## src/rtl/multicycle_control.sv

```systemverilog
// +----------------------------------------------------------------------------+
// | multicycle_control: main control FSM for the multi-cycle MIPS datapath.    |
// | Optional feature macro: MCTRL_JUMP_EN (builds the JUMP state).             |
// | Revision: 1.0                                                              |
// +----------------------------------------------------------------------------+
`default_nettype none

module multicycle_control (
  input  logic       clk,
  input  logic       rst_n,
  input  logic [5:0] opcode,
  input  logic       mem_ready,
  output logic       pc_write,
  output logic       pc_write_cond,
  output logic [1:0] pc_source,
  output logic       i_or_d,
  output logic       mem_read,
  output logic       mem_write,
  output logic       ir_write,
  output logic       mem_to_reg,
  output logic       reg_dst,
  output logic       reg_write,
  output logic       alu_src_a,
  output logic [1:0] alu_src_b,
  output logic [1:0] alu_op,
  output logic       illegal_op,
  output logic [3:0] state
);

  localparam logic [5:0] c_op_r    = 6'b000000;
  localparam logic [5:0] c_op_lw   = 6'b100011;
  localparam logic [5:0] c_op_sw   = 6'b101011;
  localparam logic [5:0] c_op_beq  = 6'b000100;
  localparam logic [5:0] c_op_andi = 6'b001100;
`ifdef MCTRL_JUMP_EN
  localparam logic [5:0] c_op_j    = 6'b000010;
`endif

  typedef enum logic [3:0] {
    S_FETCH   = 4'd0,
    S_DECODE  = 4'd1,
    S_MEMADR  = 4'd2,
    S_MEMRD   = 4'd3,
    S_MEMWB   = 4'd4,
    S_MEMWR   = 4'd5,
    S_EXEC    = 4'd6,
    S_RWB     = 4'd7,
    S_BRANCH  = 4'd8,
    S_ANDI_EX = 4'd9,
`ifdef MCTRL_JUMP_EN
    S_ANDI_WB = 4'd10,
    S_JUMP    = 4'd11
`else
    S_ANDI_WB = 4'd10
`endif
  } state_t;

  state_t r_state;
  state_t w_next;

  always_ff @(posedge clk or negedge rst_n) begin
    if (!rst_n) r_state <= S_FETCH;
    else        r_state <= w_next;
  end

  assign state = r_state;

  always_comb begin
    w_next        = S_FETCH;
    pc_write      = 1'b0;
    pc_write_cond = 1'b0;
    pc_source     = 2'b00;
    i_or_d        = 1'b0;
    mem_read      = 1'b0;
    mem_write     = 1'b0;
    ir_write      = 1'b0;
    mem_to_reg    = 1'b0;
    reg_dst       = 1'b0;
    reg_write     = 1'b0;
    alu_src_a     = 1'b0;
    alu_src_b     = 2'b00;
    alu_op        = 2'b00;
    illegal_op    = 1'b0;
    case (r_state)
      S_FETCH: begin
        mem_read  = 1'b1;
        alu_src_b = 2'b01;
        // Strobes masked by rst_n so nothing commits while reset is held.
        pc_write  = mem_ready & rst_n;
        ir_write  = mem_ready & rst_n;
        w_next    = mem_ready ? S_DECODE : S_FETCH;
      end
      S_DECODE: begin
        alu_src_b = 2'b11;
        case (opcode)
          c_op_lw, c_op_sw: w_next = S_MEMADR;
          c_op_r:           w_next = S_EXEC;
          c_op_beq:         w_next = S_BRANCH;
          c_op_andi:        w_next = S_ANDI_EX;
`ifdef MCTRL_JUMP_EN
          c_op_j:           w_next = S_JUMP;
`endif
          default: begin
            illegal_op = 1'b1;
            w_next     = S_FETCH;
          end
        endcase
      end
      S_MEMADR: begin
        alu_src_a = 1'b1;
        alu_src_b = 2'b10;
        w_next    = (opcode == c_op_sw) ? S_MEMWR : S_MEMRD;
      end
      S_MEMRD: begin
        mem_read = 1'b1;
        i_or_d   = 1'b1;
        w_next   = mem_ready ? S_MEMWB : S_MEMRD;
      end
      S_MEMWB: begin
        mem_to_reg = 1'b1;
        reg_write  = 1'b1;
      end
      S_MEMWR: begin
        mem_write = 1'b1;
        i_or_d    = 1'b1;
        w_next    = mem_ready ? S_FETCH : S_MEMWR;
      end
      S_EXEC: begin
        alu_src_a = 1'b1;
        alu_op    = 2'b10;
        w_next    = S_RWB;
      end
      S_RWB: begin
        reg_dst   = 1'b1;
        reg_write = 1'b1;
      end
      S_BRANCH: begin
        alu_src_a     = 1'b1;
        alu_op        = 2'b01;
        pc_write_cond = 1'b1;
        pc_source     = 2'b01;
      end
      S_ANDI_EX: begin
        alu_src_a = 1'b1;
        alu_src_b = 2'b10;
        alu_op    = 2'b11;
        w_next    = S_ANDI_WB;
      end
      S_ANDI_WB: begin
        reg_write = 1'b1;
      end
`ifdef MCTRL_JUMP_EN
      S_JUMP: begin
        pc_write  = 1'b1;
        pc_source = 2'b10;
      end
`endif
      default: w_next = S_FETCH;
    endcase
  end

endmodule

`default_nettype wire

```

## config.mk

```make
export PLATFORM = ihp-sg13g2
export DESIGN_NAME = multicycle_control
export DESIGN_NICKNAME = d
export VERILOG_FILES = /design/src/rtl/multicycle_control.sv
export SDC_FILE = /design/constraint.sdc
export NUM_CORES = 1
export LEC_CHECK = 0
export ABC_AREA = 1
export BUFFER_PORTS_ARGS = -buffer_cell sg13g2_buf_2
export CAP_MARGIN = 20
export CELL_PAD_IN_SITES_DETAIL_PLACEMENT = 0
export CELL_PAD_IN_SITES_GLOBAL_PLACEMENT = 1
export CORE_AREA = 30 30 93 96
export CTS_CLUSTER_SIZE = 4
export DETAILED_ROUTE_END_ITERATION = 8
export DIE_AREA = 0 0 123 126
export PLACE_DENSITY = 0.54
export SLEW_MARGIN = 5
export SYNTH_ARGS = -nofsm -noshare
export SYNTH_HDL_FRONTEND = slang
export SYNTH_SLANG_ARGS = --single-unit
```

## constraint.sdc

```tcl
create_clock -name clk -period 1 [get_ports clk]
set_input_delay 0.1 -clock clk [delete_from_list [all_inputs] [get_ports clk]]
set_output_delay 0.1 -clock clk [all_outputs]
set_load 0.03 [all_outputs]
```

==> results of run 1 <==
==> worst reg2reg max path: stages, from the launching register on <==
cell,delay (ns)
dfrbpq_2,0.22
inv_4,0.04
nor2_2,0.09
nand2_2,0.08
buf_1,0.10
nor3_2,0.09
nor2b_1,0.05
nand2_1,0.03
==> layout by cell type, fill, tap and decap left out <==
master    Yosys  final
inv_2         2      3
nand2_1      15     12
buf_1         3      4
nor2_1       15     14
inv_1         7      6
nor3_1        1      1
a21oi_1       2      2
buf_2         0     30
buf_4         0      1
nor2_2        5      6
nand3_1       7      7
nand2b_1      2      2
o21ai_1       3      3
nor2b_2       0      1
a21o_1        2      2
inv_4         2      2
nor2b_1       4      3
nor3_2        1      1
nand2_2       2      5
dfrbpq_2      0      4
tielo         1      1
==> logic make-up after synthesis <==
kind of cell    after synthesis  share of synthesized area [%]
simple gates                 52                           54.2
compound gates                7                           8.76
flops                         4                           24.3
other cells                   1                          0.899
buf+inv                      14                           11.9
==> synthesized netlist by cell type <==
| library cell | instances | share of area (%) |
|---|---|---|
| a21o_1 | 2 | 3.1 |
| inv_2 | 2 | 1.8 |
| tielo | 1 | 0.90 |
| o21ai_1 | 3 | 3.4 |
| nor3_1 | 1 | 1.1 |
| nand2_1 | 15 | 13 |
| nand2b_1 | 2 | 2.2 |
| inv_1 | 7 | 4.7 |
| nand3_1 | 7 | 7.9 |
| nor3_2 | 1 | 2.0 |
| nor2b_1 | 4 | 4.5 |
| nand2_2 | 2 | 2.7 |
| nor2_2 | 5 | 6.7 |
| nor2_1 | 15 | 13 |
| dfrbpq_1 | 4 | 24 |
| a21oi_1 | 2 | 2.2 |
| inv_4 | 2 | 2.7 |
| buf_1 | 3 | 2.7 |
==> repair_timing <==
item / CTS / global route
resized for setup: 1 / 8
setup endpoints to repair: 2 / 12
setup buffers: 0 / 4
cloned: 0 / 0
pin swaps: 0 / 0
==> layer usage <==
layer / global-route usage [%] / wire length (um)
Metal5: 0 / 0
Metal4: 0 / 6
Metal3: 4.23 / 1400
Metal2: 4.99 / 1200
==> area by class of cell <==
class                   count  area [um2]
clock buffers               3        27.2
fillers                   313        2880
inverters                  11        76.2
multi-input cells          59         526
flip-flops and latches      4         203
tie cells                   1        7.26
repair buffers             32         288
==> power by group through the flow <==
stage	Sequential [mW]	Combinational, mW	Clock (mW)
after CTS	0.311	0.574	0.0977
after floorplan	0.336	0.340	0
final	0.311	0.606	0.0969
after global routing	0.315	0.664	0.110
after global placement	0.309	0.578	0
after detailed placement	0.309	0.572	0
==> path summary, 6_finish.rpt <==
check,slack (ns),depth (start not counted),end
setup / recovery,0.06,6,pc_write
hold / removal,0.17,1,state[3]
setup reg to reg,0.19,7,state[0]
hold reg to reg,0.43,4,state[3]
max in group asynchronous,0.81,1,state[1]
min in group clk,0.21,3,state[3]
==> per-stage QoR <==
stage,hold WS (ns),std cells,setup TNS (ns),util (%),power (mW)
final,0.167,110,0,28.1,1.01
after global routing,0.160,110,-0.0775,28.1,1.09
after CTS,0.168,106,0,26.8,0.983
after detailed placement,0.308,103,0,26.1,0.880
after global placement,0.307,103,0,26.1,0.888
after floorplan,0.197,78,-0.0666,-,0.676
==> metrics.yaml, run 1 <==
outcome:
  status: "finished, final reports clean"
routing:
  via_per_inst: 4.95
  wire_per_inst_um: 23.7
  drt_iter0_markers: 29
  dr.pass1.iters: 2
  drc: 0
  via_count: 545
  drt-total-wl_um: 2610
  antenna_left: 0
sta:
  finalHoldViolCount: 0
  worst_slew_pin_slew_ns: 0.157
  timing.final.crit_share_pct: 93.6
  rsz0062_at_grt: "true"
  drv_fanout: 0
  slew_viol_final: 0
  finalSetupViolCount: 0
  worst_slack_ns: 0.0642
  slew_headroom_pct: 93.7
  skew_ns: 0.000194
  fmax_ghz: 1.07
  fin_crit_ns: 0.936
worst_setup_path:
  crit_type: "reg2out"
  critPathCaptureType: "primary output"
  start_kind: "flop"
  cp.required_ns: 0.90
  crit_chain: "inv_2, nand2_2, nor2_2, nand3_1, nor2b_2, buf_2"
  cp_max_fo: 5
  worst-path-buf-inv: 2
  cp_slowest_cell: "dfrbpq_2"
  worstPathArrival_ns: 0.84
  cpLargestDelayFamily: "simple AND/OR/NAND/NOR gates"
  r2r-start: "state[0]"
  setup.worst_path.start: "state[2]"
  cpPeakStageDelay_ns: 0.21
cells_and_area:
  area_growth_syn_to_layout_pct: 39.8
  drive_gt1_share_pct: 48.2
  largest_reg_flops: 4
  fin_area_mm2: 0.00113
  final_nets: 121
  diodes: 0
die:
  core_mm2: 0.00401
  io_pins: 30
  design.die.area_mm2: 0.0155
  die_h_um: 126
  die_x_um: 123
  start_util_pct: 20.1
  rows: 17
  taps: 0
global_route:
  track_usage_pct: 2.29
  grt_pass1_vias: 588
  grt_max_degree: 6
  gr-total-overflow: 0
  grt_pass1_wl_um: 3870
  grt_antenna_before_repair: 0
place:
  place.gp.congestion: 0.526
  place_ws_ns: 0.112
  numPortBuffers: 28
  place_area_mm2: 0.00105
  hpwl_um: 2290
logic_synthesis:
  ys_ff_latch: 4
  syn-num-nets: 87
  synthDistinctLibCells: 18
  synthCells: 78
  ys_warn_count: 1
  synth.avg_cell_area_um2: 10.4
  synthesis.area_um2: 807
  ys_seq_area_share_pct: 24.3
pwr:
  power_density_mw_per_mm2: 898
  leakagePower_nw: 181
  p_clk_share_pct: 9.6
  peakVddDrop_mv: 1.96
  switchingPower_mw: 0.471
  seqPwrFrac_pct: 30.6
  internal-power_mw: 0.543
  p_sw_share_pct: 46.4
  pwr-share-comb_pct: 59.8
run:
  maxCapViolations: 0
clock_tree:
  clk-insertion-delay-late_ns: 0.13
  cts_tree: "done"
  cts_hold_buf: 0
  cts_sinks: 4
  clockBufferDepth: 2
  clkTransAtPathRegs_ns: 0.03
  cts_max_level: 1
  cts_buffers: 3
  cts_root_buffer: "buf_2"
worst_hold_path:
  hold_path.class: "in2async"
Note: power is estimated with default switching activity, not from simulation.
==> run 2, diff against run 1 <==
Settings changed: ABC_CLOCK_PERIOD_IN_PS set to 1000, PLACE_DENSITY 0.54 to 0.59.
==> metrics.yaml, run 2 (same netlist as run 1, synthesis figures left out) <==
worst_setup_path:
  worst-path-buf-inv: 2  # unchanged
  cp.required_ns: 0.90  # about the same
  r2r-start: "state[2]"
  crit_chain: "inv_2, nand2_2, nor2_2, nand3_1, nor2b_2, buf_2"
  worstPathArrival_ns: 0.85  # about the same
  start_kind: "flop"
  cpPeakStageDelay_ns: 0.21  # about the same
  crit_type: "reg2out"
  cp_slowest_cell: "dfrbpq_2"
  cpLargestDelayFamily: "simple AND/OR/NAND/NOR gates"
  r2r_cells: 7  # unchanged
  critPathCaptureType: "primary output"
  rrSetupSlack_ns: 0.17  # -0.02 ns
  r2r-end: "state[0]"
  cp_max_fo: 5  # unchanged
sta:
  slew_viol_final: 0  # unchanged
  worst_slew_pin_slew_ns: 0.151  # -0.00584 ns
  fin_crit_ns: 0.947  # +0.0111 ns
  skew_ns: 0.000388  # +0.000194 ns
  timing.final.crit_share_pct: 94.7  # +1.1 points
  setup_tns_ns: 0  # unchanged
  slew_headroom_pct: 94.0  # +0.23 points
  rsz0062_at_grt: "true"
  finalSetupViolCount: 0  # unchanged
  fmax_ghz: 1.06  # -1.2%
  finalHoldViolCount: 0  # unchanged
  drv_fanout: 0  # unchanged
cells_and_area:
  diodes: 0  # unchanged
  final_cells: 111  # +0.91%
  fin_area_mm2: 0.00113  # +0.48%
  mostFrequentLayoutCells: "31 x buf_2, 13 x nor2_1, 12 x nand2_1"
  post-route-util_pct: 28.3  # +0.14 points
  layout_commonest_cell: "buf_2"
  nFillCells: 310  # -0.96%
  area_growth_syn_to_layout_pct: 40.4
  largest_reg_flops: 4  # unchanged
  drive_gt1_share_pct: 48.6  # +0.47 points
  final_nets: 122  # +0.83%
global_route:
  use_metal3_pct: 4.28  # +0.045 points
  busiest_layer: "Metal2"
  gr-total-overflow: 0  # unchanged
  grt_max_degree: 6  # unchanged
  gr-usage-metal4_pct: 0  # unchanged
  grtUsagemetal2_pct: 4.84  # -0.15 points
  grt_pass1_vias: 587  # -0.17%
  grt_antenna_before_repair: 0  # unchanged
  track_usage_pct: 2.27  # -0.019 points
  grt_pass1_wl_um: 3780  # -2.2%
clock_tree:
  cts_root_buffer: "buf_2"
  cts_tree: "done"
  clkTransAtPathRegs_ns: 0.03  # about the same
  clockBufferDepth: 2  # unchanged
  cts_max_level: 1  # unchanged
  cts_sinks: 4  # unchanged
  cts_buffers: 3  # unchanged
  clk-insertion-delay-late_ns: 0.13  # about the same
  cts_hold_buf: 0  # unchanged
routing:
  drc: 0  # unchanged
  wirelength_metal2_um: 1170  # -1.9%
  wire_per_inst_um: 23.5  # -0.79%
  antenna_left: 0  # unchanged
  via_count: 537  # -1.5%
  wl_metal3_um: 1420  # +0.78%
  drt-total-wl_um: 2610  # +0.12%
  dr.pass1.iters: 4  # +2
  via_per_inst: 4.84  # -2.4%
  drt_iter0_markers: 11  # -62%
  metal4_length_um: 21  # +250%
pwr:
  internal-power_mw: 0.547  # +0.80%
  switchingPower_mw: 0.471  # +0.17%
  leakagePower_nw: 180  # -0.22%
  seqPwrFrac_pct: 30.7  # about the same
  pwr-share-comb_pct: 60.0  # +0.2 points
  p_clk_share_pct: 9.4  # -0.2 points
  peakVddDrop_mv: 8.16  # +320%
  power_density_mw_per_mm2: 898  # about the same
  p_sw_share_pct: 46.3  # -0.16 points
die:
  die_x_um: 123  # unchanged
  io_pins: 30  # unchanged
  die_h_um: 126  # unchanged
  start_util_pct: 20.1  # unchanged
  rows: 17  # unchanged
  core_mm2: 0.00401  # unchanged
  design.die.area_mm2: 0.0155  # unchanged
  taps: 0  # unchanged
place:
  place_area_mm2: 0.00105  # unchanged
  place_inst: 103  # unchanged
  numPortBuffers: 28  # unchanged
  place.gp.congestion: 0.516  # -1.9%
  hpwl_um: 2290  # -0.17%
run:
  maxCapViolations: 0  # unchanged
worst_hold_path:
  hold_path.class: "in2async"
outcome:
  status: "finished, final reports clean"
run 2: cell count changes in the layout (fill, tap and decap cells not counted), sizes merged:
cell / previous run / this run
buf: 35 / 36
run 2: final cells by class:
type | instances | area, um2 | share of cell area, %
Clock buffer | 3 | 27.2 | 2.40
Inverter | 11 | 76.2 | 6.72
Multi-Input combinational cell | 59 | 530 | 46.7
Sequential cell | 4 | 203 | 17.9
Tie cell | 1 | 7.26 | 0.640
Timing Repair Buffer | 33 | 290 | 25.6
run 2: power by group through the flow:
stage / logic [mW] / clock network [mW] / registers, mW
4_1_cts: 0.576 / 0.0974 / 0.312
3_5_place_dp: 0.574 / 0 / 0.309
6_report: 0.611 / 0.0953 / 0.313
5_1_grt: 0.667 / 0.106 / 0.317
2_1_floorplan: 0.340 / 0 / 0.336
3_3_place_gp: 0.575 / 0 / 0.309
run 2: metrics by stage:
step           setup slack (ns)  hold slack, ns  power, mW
2_1_floorplan           -0.0666           0.197      0.676
3_3_place_gp             0.0908           0.306      0.884
3_5_place_dp              0.106           0.306      0.884
4_1_cts               0.0000720           0.166      0.985
5_1_grt                 -0.0274           0.163       1.09
6_report                 0.0532           0.168       1.02
run 2: worst reg2reg max path, stage delays in order (launching register included):
cell and delay [ns]:
dfrbpq_2 0.21, inv_2 0.05, nand2_2 0.06, nor2_2 0.06, nand3_1 0.13, buf_1 0.10, nor2b_1 0.07, nand2_1 0.03
run 2: repair_timing:
item,4_1_cts,5_1_grt
gates resized for setup,1,8
pin swaps,0,2
endpoints found under the setup margin,2,11
hold endpoints to repair,0,0
setup buffers,0,5
run 2: layer usage:
layer   up-vias  part of all wire (%)
Metal2      229                    45
Metal1      306                     -
Metal3        2                    54
Metal4        0                  0.80
Metal5        -                     0
run 2: how the worst max path moves through the flow:
stage                        start  cells after the start  slack [ns]          to
final                     state[2]                      6        0.05    pc_write
after global routing      state[2]                      6       -0.03    pc_write
after CTS                 state[3]                      6     0.00007   alu_src_a
after detailed placement  state[0]                      5        0.11  illegal_op
after global placement    state[0]                      5        0.09  illegal_op
after floorplan           state[2]                      6       -0.07    pc_write
==> run 3, diff against run 2 <==
Settings changed: ABC_AREA 1 to unset, PLACE_DENSITY 0.59 to 0.6.
==> metrics.yaml, run 3 <==
worst_hold_path:
  min_to: "state[0]"
  hold_path.class: "in2reg"
  min_path_cells: 3
  min_from: "opcode[3]"
pwr:
  power_density_mw_per_mm2: 1110  # +24%
  switchingPower_mw: 0.660  # +40%
  seqPwrFrac_pct: 22.7  # -8.0 points
  peakVddDrop_mv: 11.6  # +42%
  internal-power_mw: 0.778  # +42%
  pwr-share-comb_pct: 70.4  # +10 points
  p_sw_share_pct: 45.9  # -0.38 points
  p_clk_share_pct: 6.9  # -2.5 points
  leakagePower_nw: 169  # -6.0%
logic_synthesis:
  synthTopCellsByArea: "dfrbpq_1 23%, nor2_1 8.4%, o21ai_1 5.3%, nor4_2 5.1%, nand2b_1 4.2%"
  synth.most_common_cell: "nor2_1"
  synthDistinctLibCells: 28  # +10
  synth_top_area_share_pct: 22.7  # -1.5 points
  yosys.area.top_type: "dfrbpq_1"
  synthCells: 71  # -9.0%
  synthesis.area_um2: 862  # +6.7%
  ys_ff_latch: 4  # unchanged
  ys_seq_area_share_pct: 22.7  # -1.5 points
  syn-num-nets: 80  # -8.0%
  synth.avg_cell_area_um2: 12.1  # +17%
  netlist_top_cells_count: "10 x nor2_1, 5 x o21ai_1"
  synthFlopType: "dfrbpq_1"
  ys_warn_count: 1  # unchanged
worst_setup_path:
  r2r_cells: 6  # -1
  cp.required_ns: 0.90  # about the same
  r2r-end: "state[1]"
  start_kind: "flop"
  crit_type: "reg2out"
  rrSetupSlack_ns: 0.06  # -0.11 ns
  critPathCaptureType: "primary output"
  cp_max_fo: 6  # +1
  r2r-start: "state[1]"
  worstPathArrival_ns: 0.85  # about the same
global_route:
  grt_pass1_vias: 657  # +12%
  grt_max_degree: 9  # +3
  grt_pass1_wl_um: 4360  # +15%
  gr-total-overflow: 0  # unchanged
  track_usage_pct: 2.52  # +0.25 points
  grt_antenna_before_repair: 0  # unchanged
clock_tree:
  cts_tree: "done"
  cts_hold_buf: 0  # unchanged
  cts_sinks: 4  # unchanged
  cts_root_buffer: "buf_2"
  cts_max_level: 1  # unchanged
  clockBufferDepth: 2  # unchanged
  clkTransAtPathRegs_ns: 0.03  # about the same
  clk-insertion-delay-late_ns: 0.14  # about the same
  cts_buffers: 3  # unchanged
cells_and_area:
  diodes: 0  # unchanged
  drive_gt1_share_pct: 44.7  # -3.9 points
  mostFrequentLayoutCells: "29 x buf_2, 15 x buf_1, 9 x nor2_1"
  largest_reg_flops: 4  # unchanged
  register_area_um2: 201  # -0.89%
  final_cells: 114  # +2.7%
  area_growth_syn_to_layout_pct: 50.3
  final_nets: 125  # +2.5%
  layout_commonest_cell: "buf_2"
  multi_input_area_um2: 615  # +16%
  nFillCells: 310  # unchanged
die:
  core_mm2: 0.00401  # unchanged
  die_x_um: 123  # unchanged
  start_util_pct: 21.5  # +1.4 points
  die_h_um: 126  # unchanged
  design.die.area_mm2: 0.0155  # unchanged
  io_pins: 30  # unchanged
  rows: 17  # unchanged
  taps: 0  # unchanged
run:
  maxCapViolations: 0  # unchanged
routing:
  drt_iter0_markers: 40  # +29
  drt-total-wl_um: 2860  # +9.7%
  wirelength_metal2_um: 1740  # +48%
  wire_per_inst_um: 25.1  # +6.8%
  metal4_length_um: 1  # -95%
  dr.pass1.iters: 3  # -1
  wl_metal3_um: 1120  # -21%
  drc: 0  # unchanged
  via_per_inst: 5.28  # +9.2%
  antenna_left: 0  # unchanged
  via_count: 602  # +12%
sta:
  drv_fanout: 0  # unchanged
  timing.hold.ws_ns: 0.157  # -0.0108 ns
  slew_headroom_pct: 91.6  # -2.4 points
  skew_ns: 0.000130  # -0.000258 ns
  fmax_ghz: 1.06  # +0.16%
  fin_crit_ns: 0.945  # -0.00149 ns
  slew_viol_final: 0  # unchanged
  worst_slew_pin_slew_ns: 0.211  # +0.0597 ns
  finalHoldViolCount: 0  # unchanged
  timing.final.crit_share_pct: 94.5  # -0.15 points
  finalSetupViolCount: 0  # unchanged
place:
  numPortBuffers: 28  # unchanged
  hpwl_um: 2370  # +3.7%
  place_inst: 101  # -1.9%
  place.gp.congestion: 0.507  # -1.8%
outcome:
  status: "finished, final reports clean"
-- run 3: changes by cell type in the layout (fill, tap and decap cells not counted), moves of 4 or more --
cell | before | now
nand2_1 | 12 | 3
nor2_1 | 13 | 9
nand2_2 | 5 | 1
buf_1 | 5 | 15
inv_1 | 6 | 1
buf_4 | 0 | 6
nor2_2 | 7 | 1
nand3_1 | 7 | 3
-- run 3: metrics by stage --
stage	util [%]	cell area, um2	setup slack (ns)	total power, mW	TNS, ns
floorplan	-	873	-0.00620	0.913	-0.00620
global placement	27.9	1120	0.109	1.23	0
detailed placement	27.9	1120	0.102	1.21	0
CTS	29.5	1180	0.00107	1.35	0
global route	32.3	1300	-0.000721	1.55	-0.000721
finish	32.3	1300	0.0547	1.44	0
-- run 3: kinds of logic (layout without fill, tap and decap cells) --
| logic type | count (synthesis) | after routing | share of synthesized area, % |
|---|---|---|---|
| xor gates and xnor gates | 1 | 1 | 1.68 |
| and+or+nand+nor | 42 | 42 | 47.4 |
| AOI/OAI and AO/OA | 13 | 13 | 15.6 |
| DFF | 4 | 4 | 22.7 |
| muxes | 1 | 1 | 2.11 |
| other | 1 | 1 | 0.842 |
| buffers and inverters | 9 | 52 | 9.69 |
-- run 3: worst max-delay path by stage --
stage,from,endpoint,slack [ns],depth (start not counted)
after floorplan,state[3],pc_source[0],-0.006,4
after global placement,state[1],illegal_op,0.11,4
after detailed placement,state[2],reg_write,0.10,5
after CTS,state[2],reg_write,0.001,5
after global routing,state[2],reg_write,-0.0007,5
final,state[1],illegal_op,0.05,4
-- run 3: cell type report --
class	instances	area share (%)
Timing Repair Buffer	47	33.3
Sequential cell	4	15.5
Inverter	2	0.980
Tie cell	1	0.560
Multi-Input combinational cell	57	47.5
Clock buffer	3	2.10
-- run 3: power by group through the flow --
stage / combinational, mW / sequential [mW] / clock, mW
CTS: 0.930 / 0.326 / 0.0996
detailed placement: 0.892 / 0.323 / 0
global placement: 0.913 / 0.320 / 0
floorplan: 0.559 / 0.354 / 0
global route: 1.11 / 0.329 / 0.111
finish: 1.01 / 0.327 / 0.0994
-- run 3: metal layers --
metal	part of all wire, %	global-route usage [%]	vias to the layer above
Metal5	0	0	-
Metal4	0.035	0	0
Metal3	39	3.51	2
Metal2	61	7.02	266
Metal1	-	-	334
-- run 3: what timing repair did --
action,4_1_cts,5_1_grt
gates resized for setup,5,15
setup buffers,3,7
pin swaps,0,3
setup endpoints to repair,4,9
-- run 3: critical path, cell delays in order (launching register included) --
cell      delay (ns)
dfrbpq_2        0.20
nand2b_2        0.15
or3_1           0.17
a21oi_2         0.06
buf_4           0.12
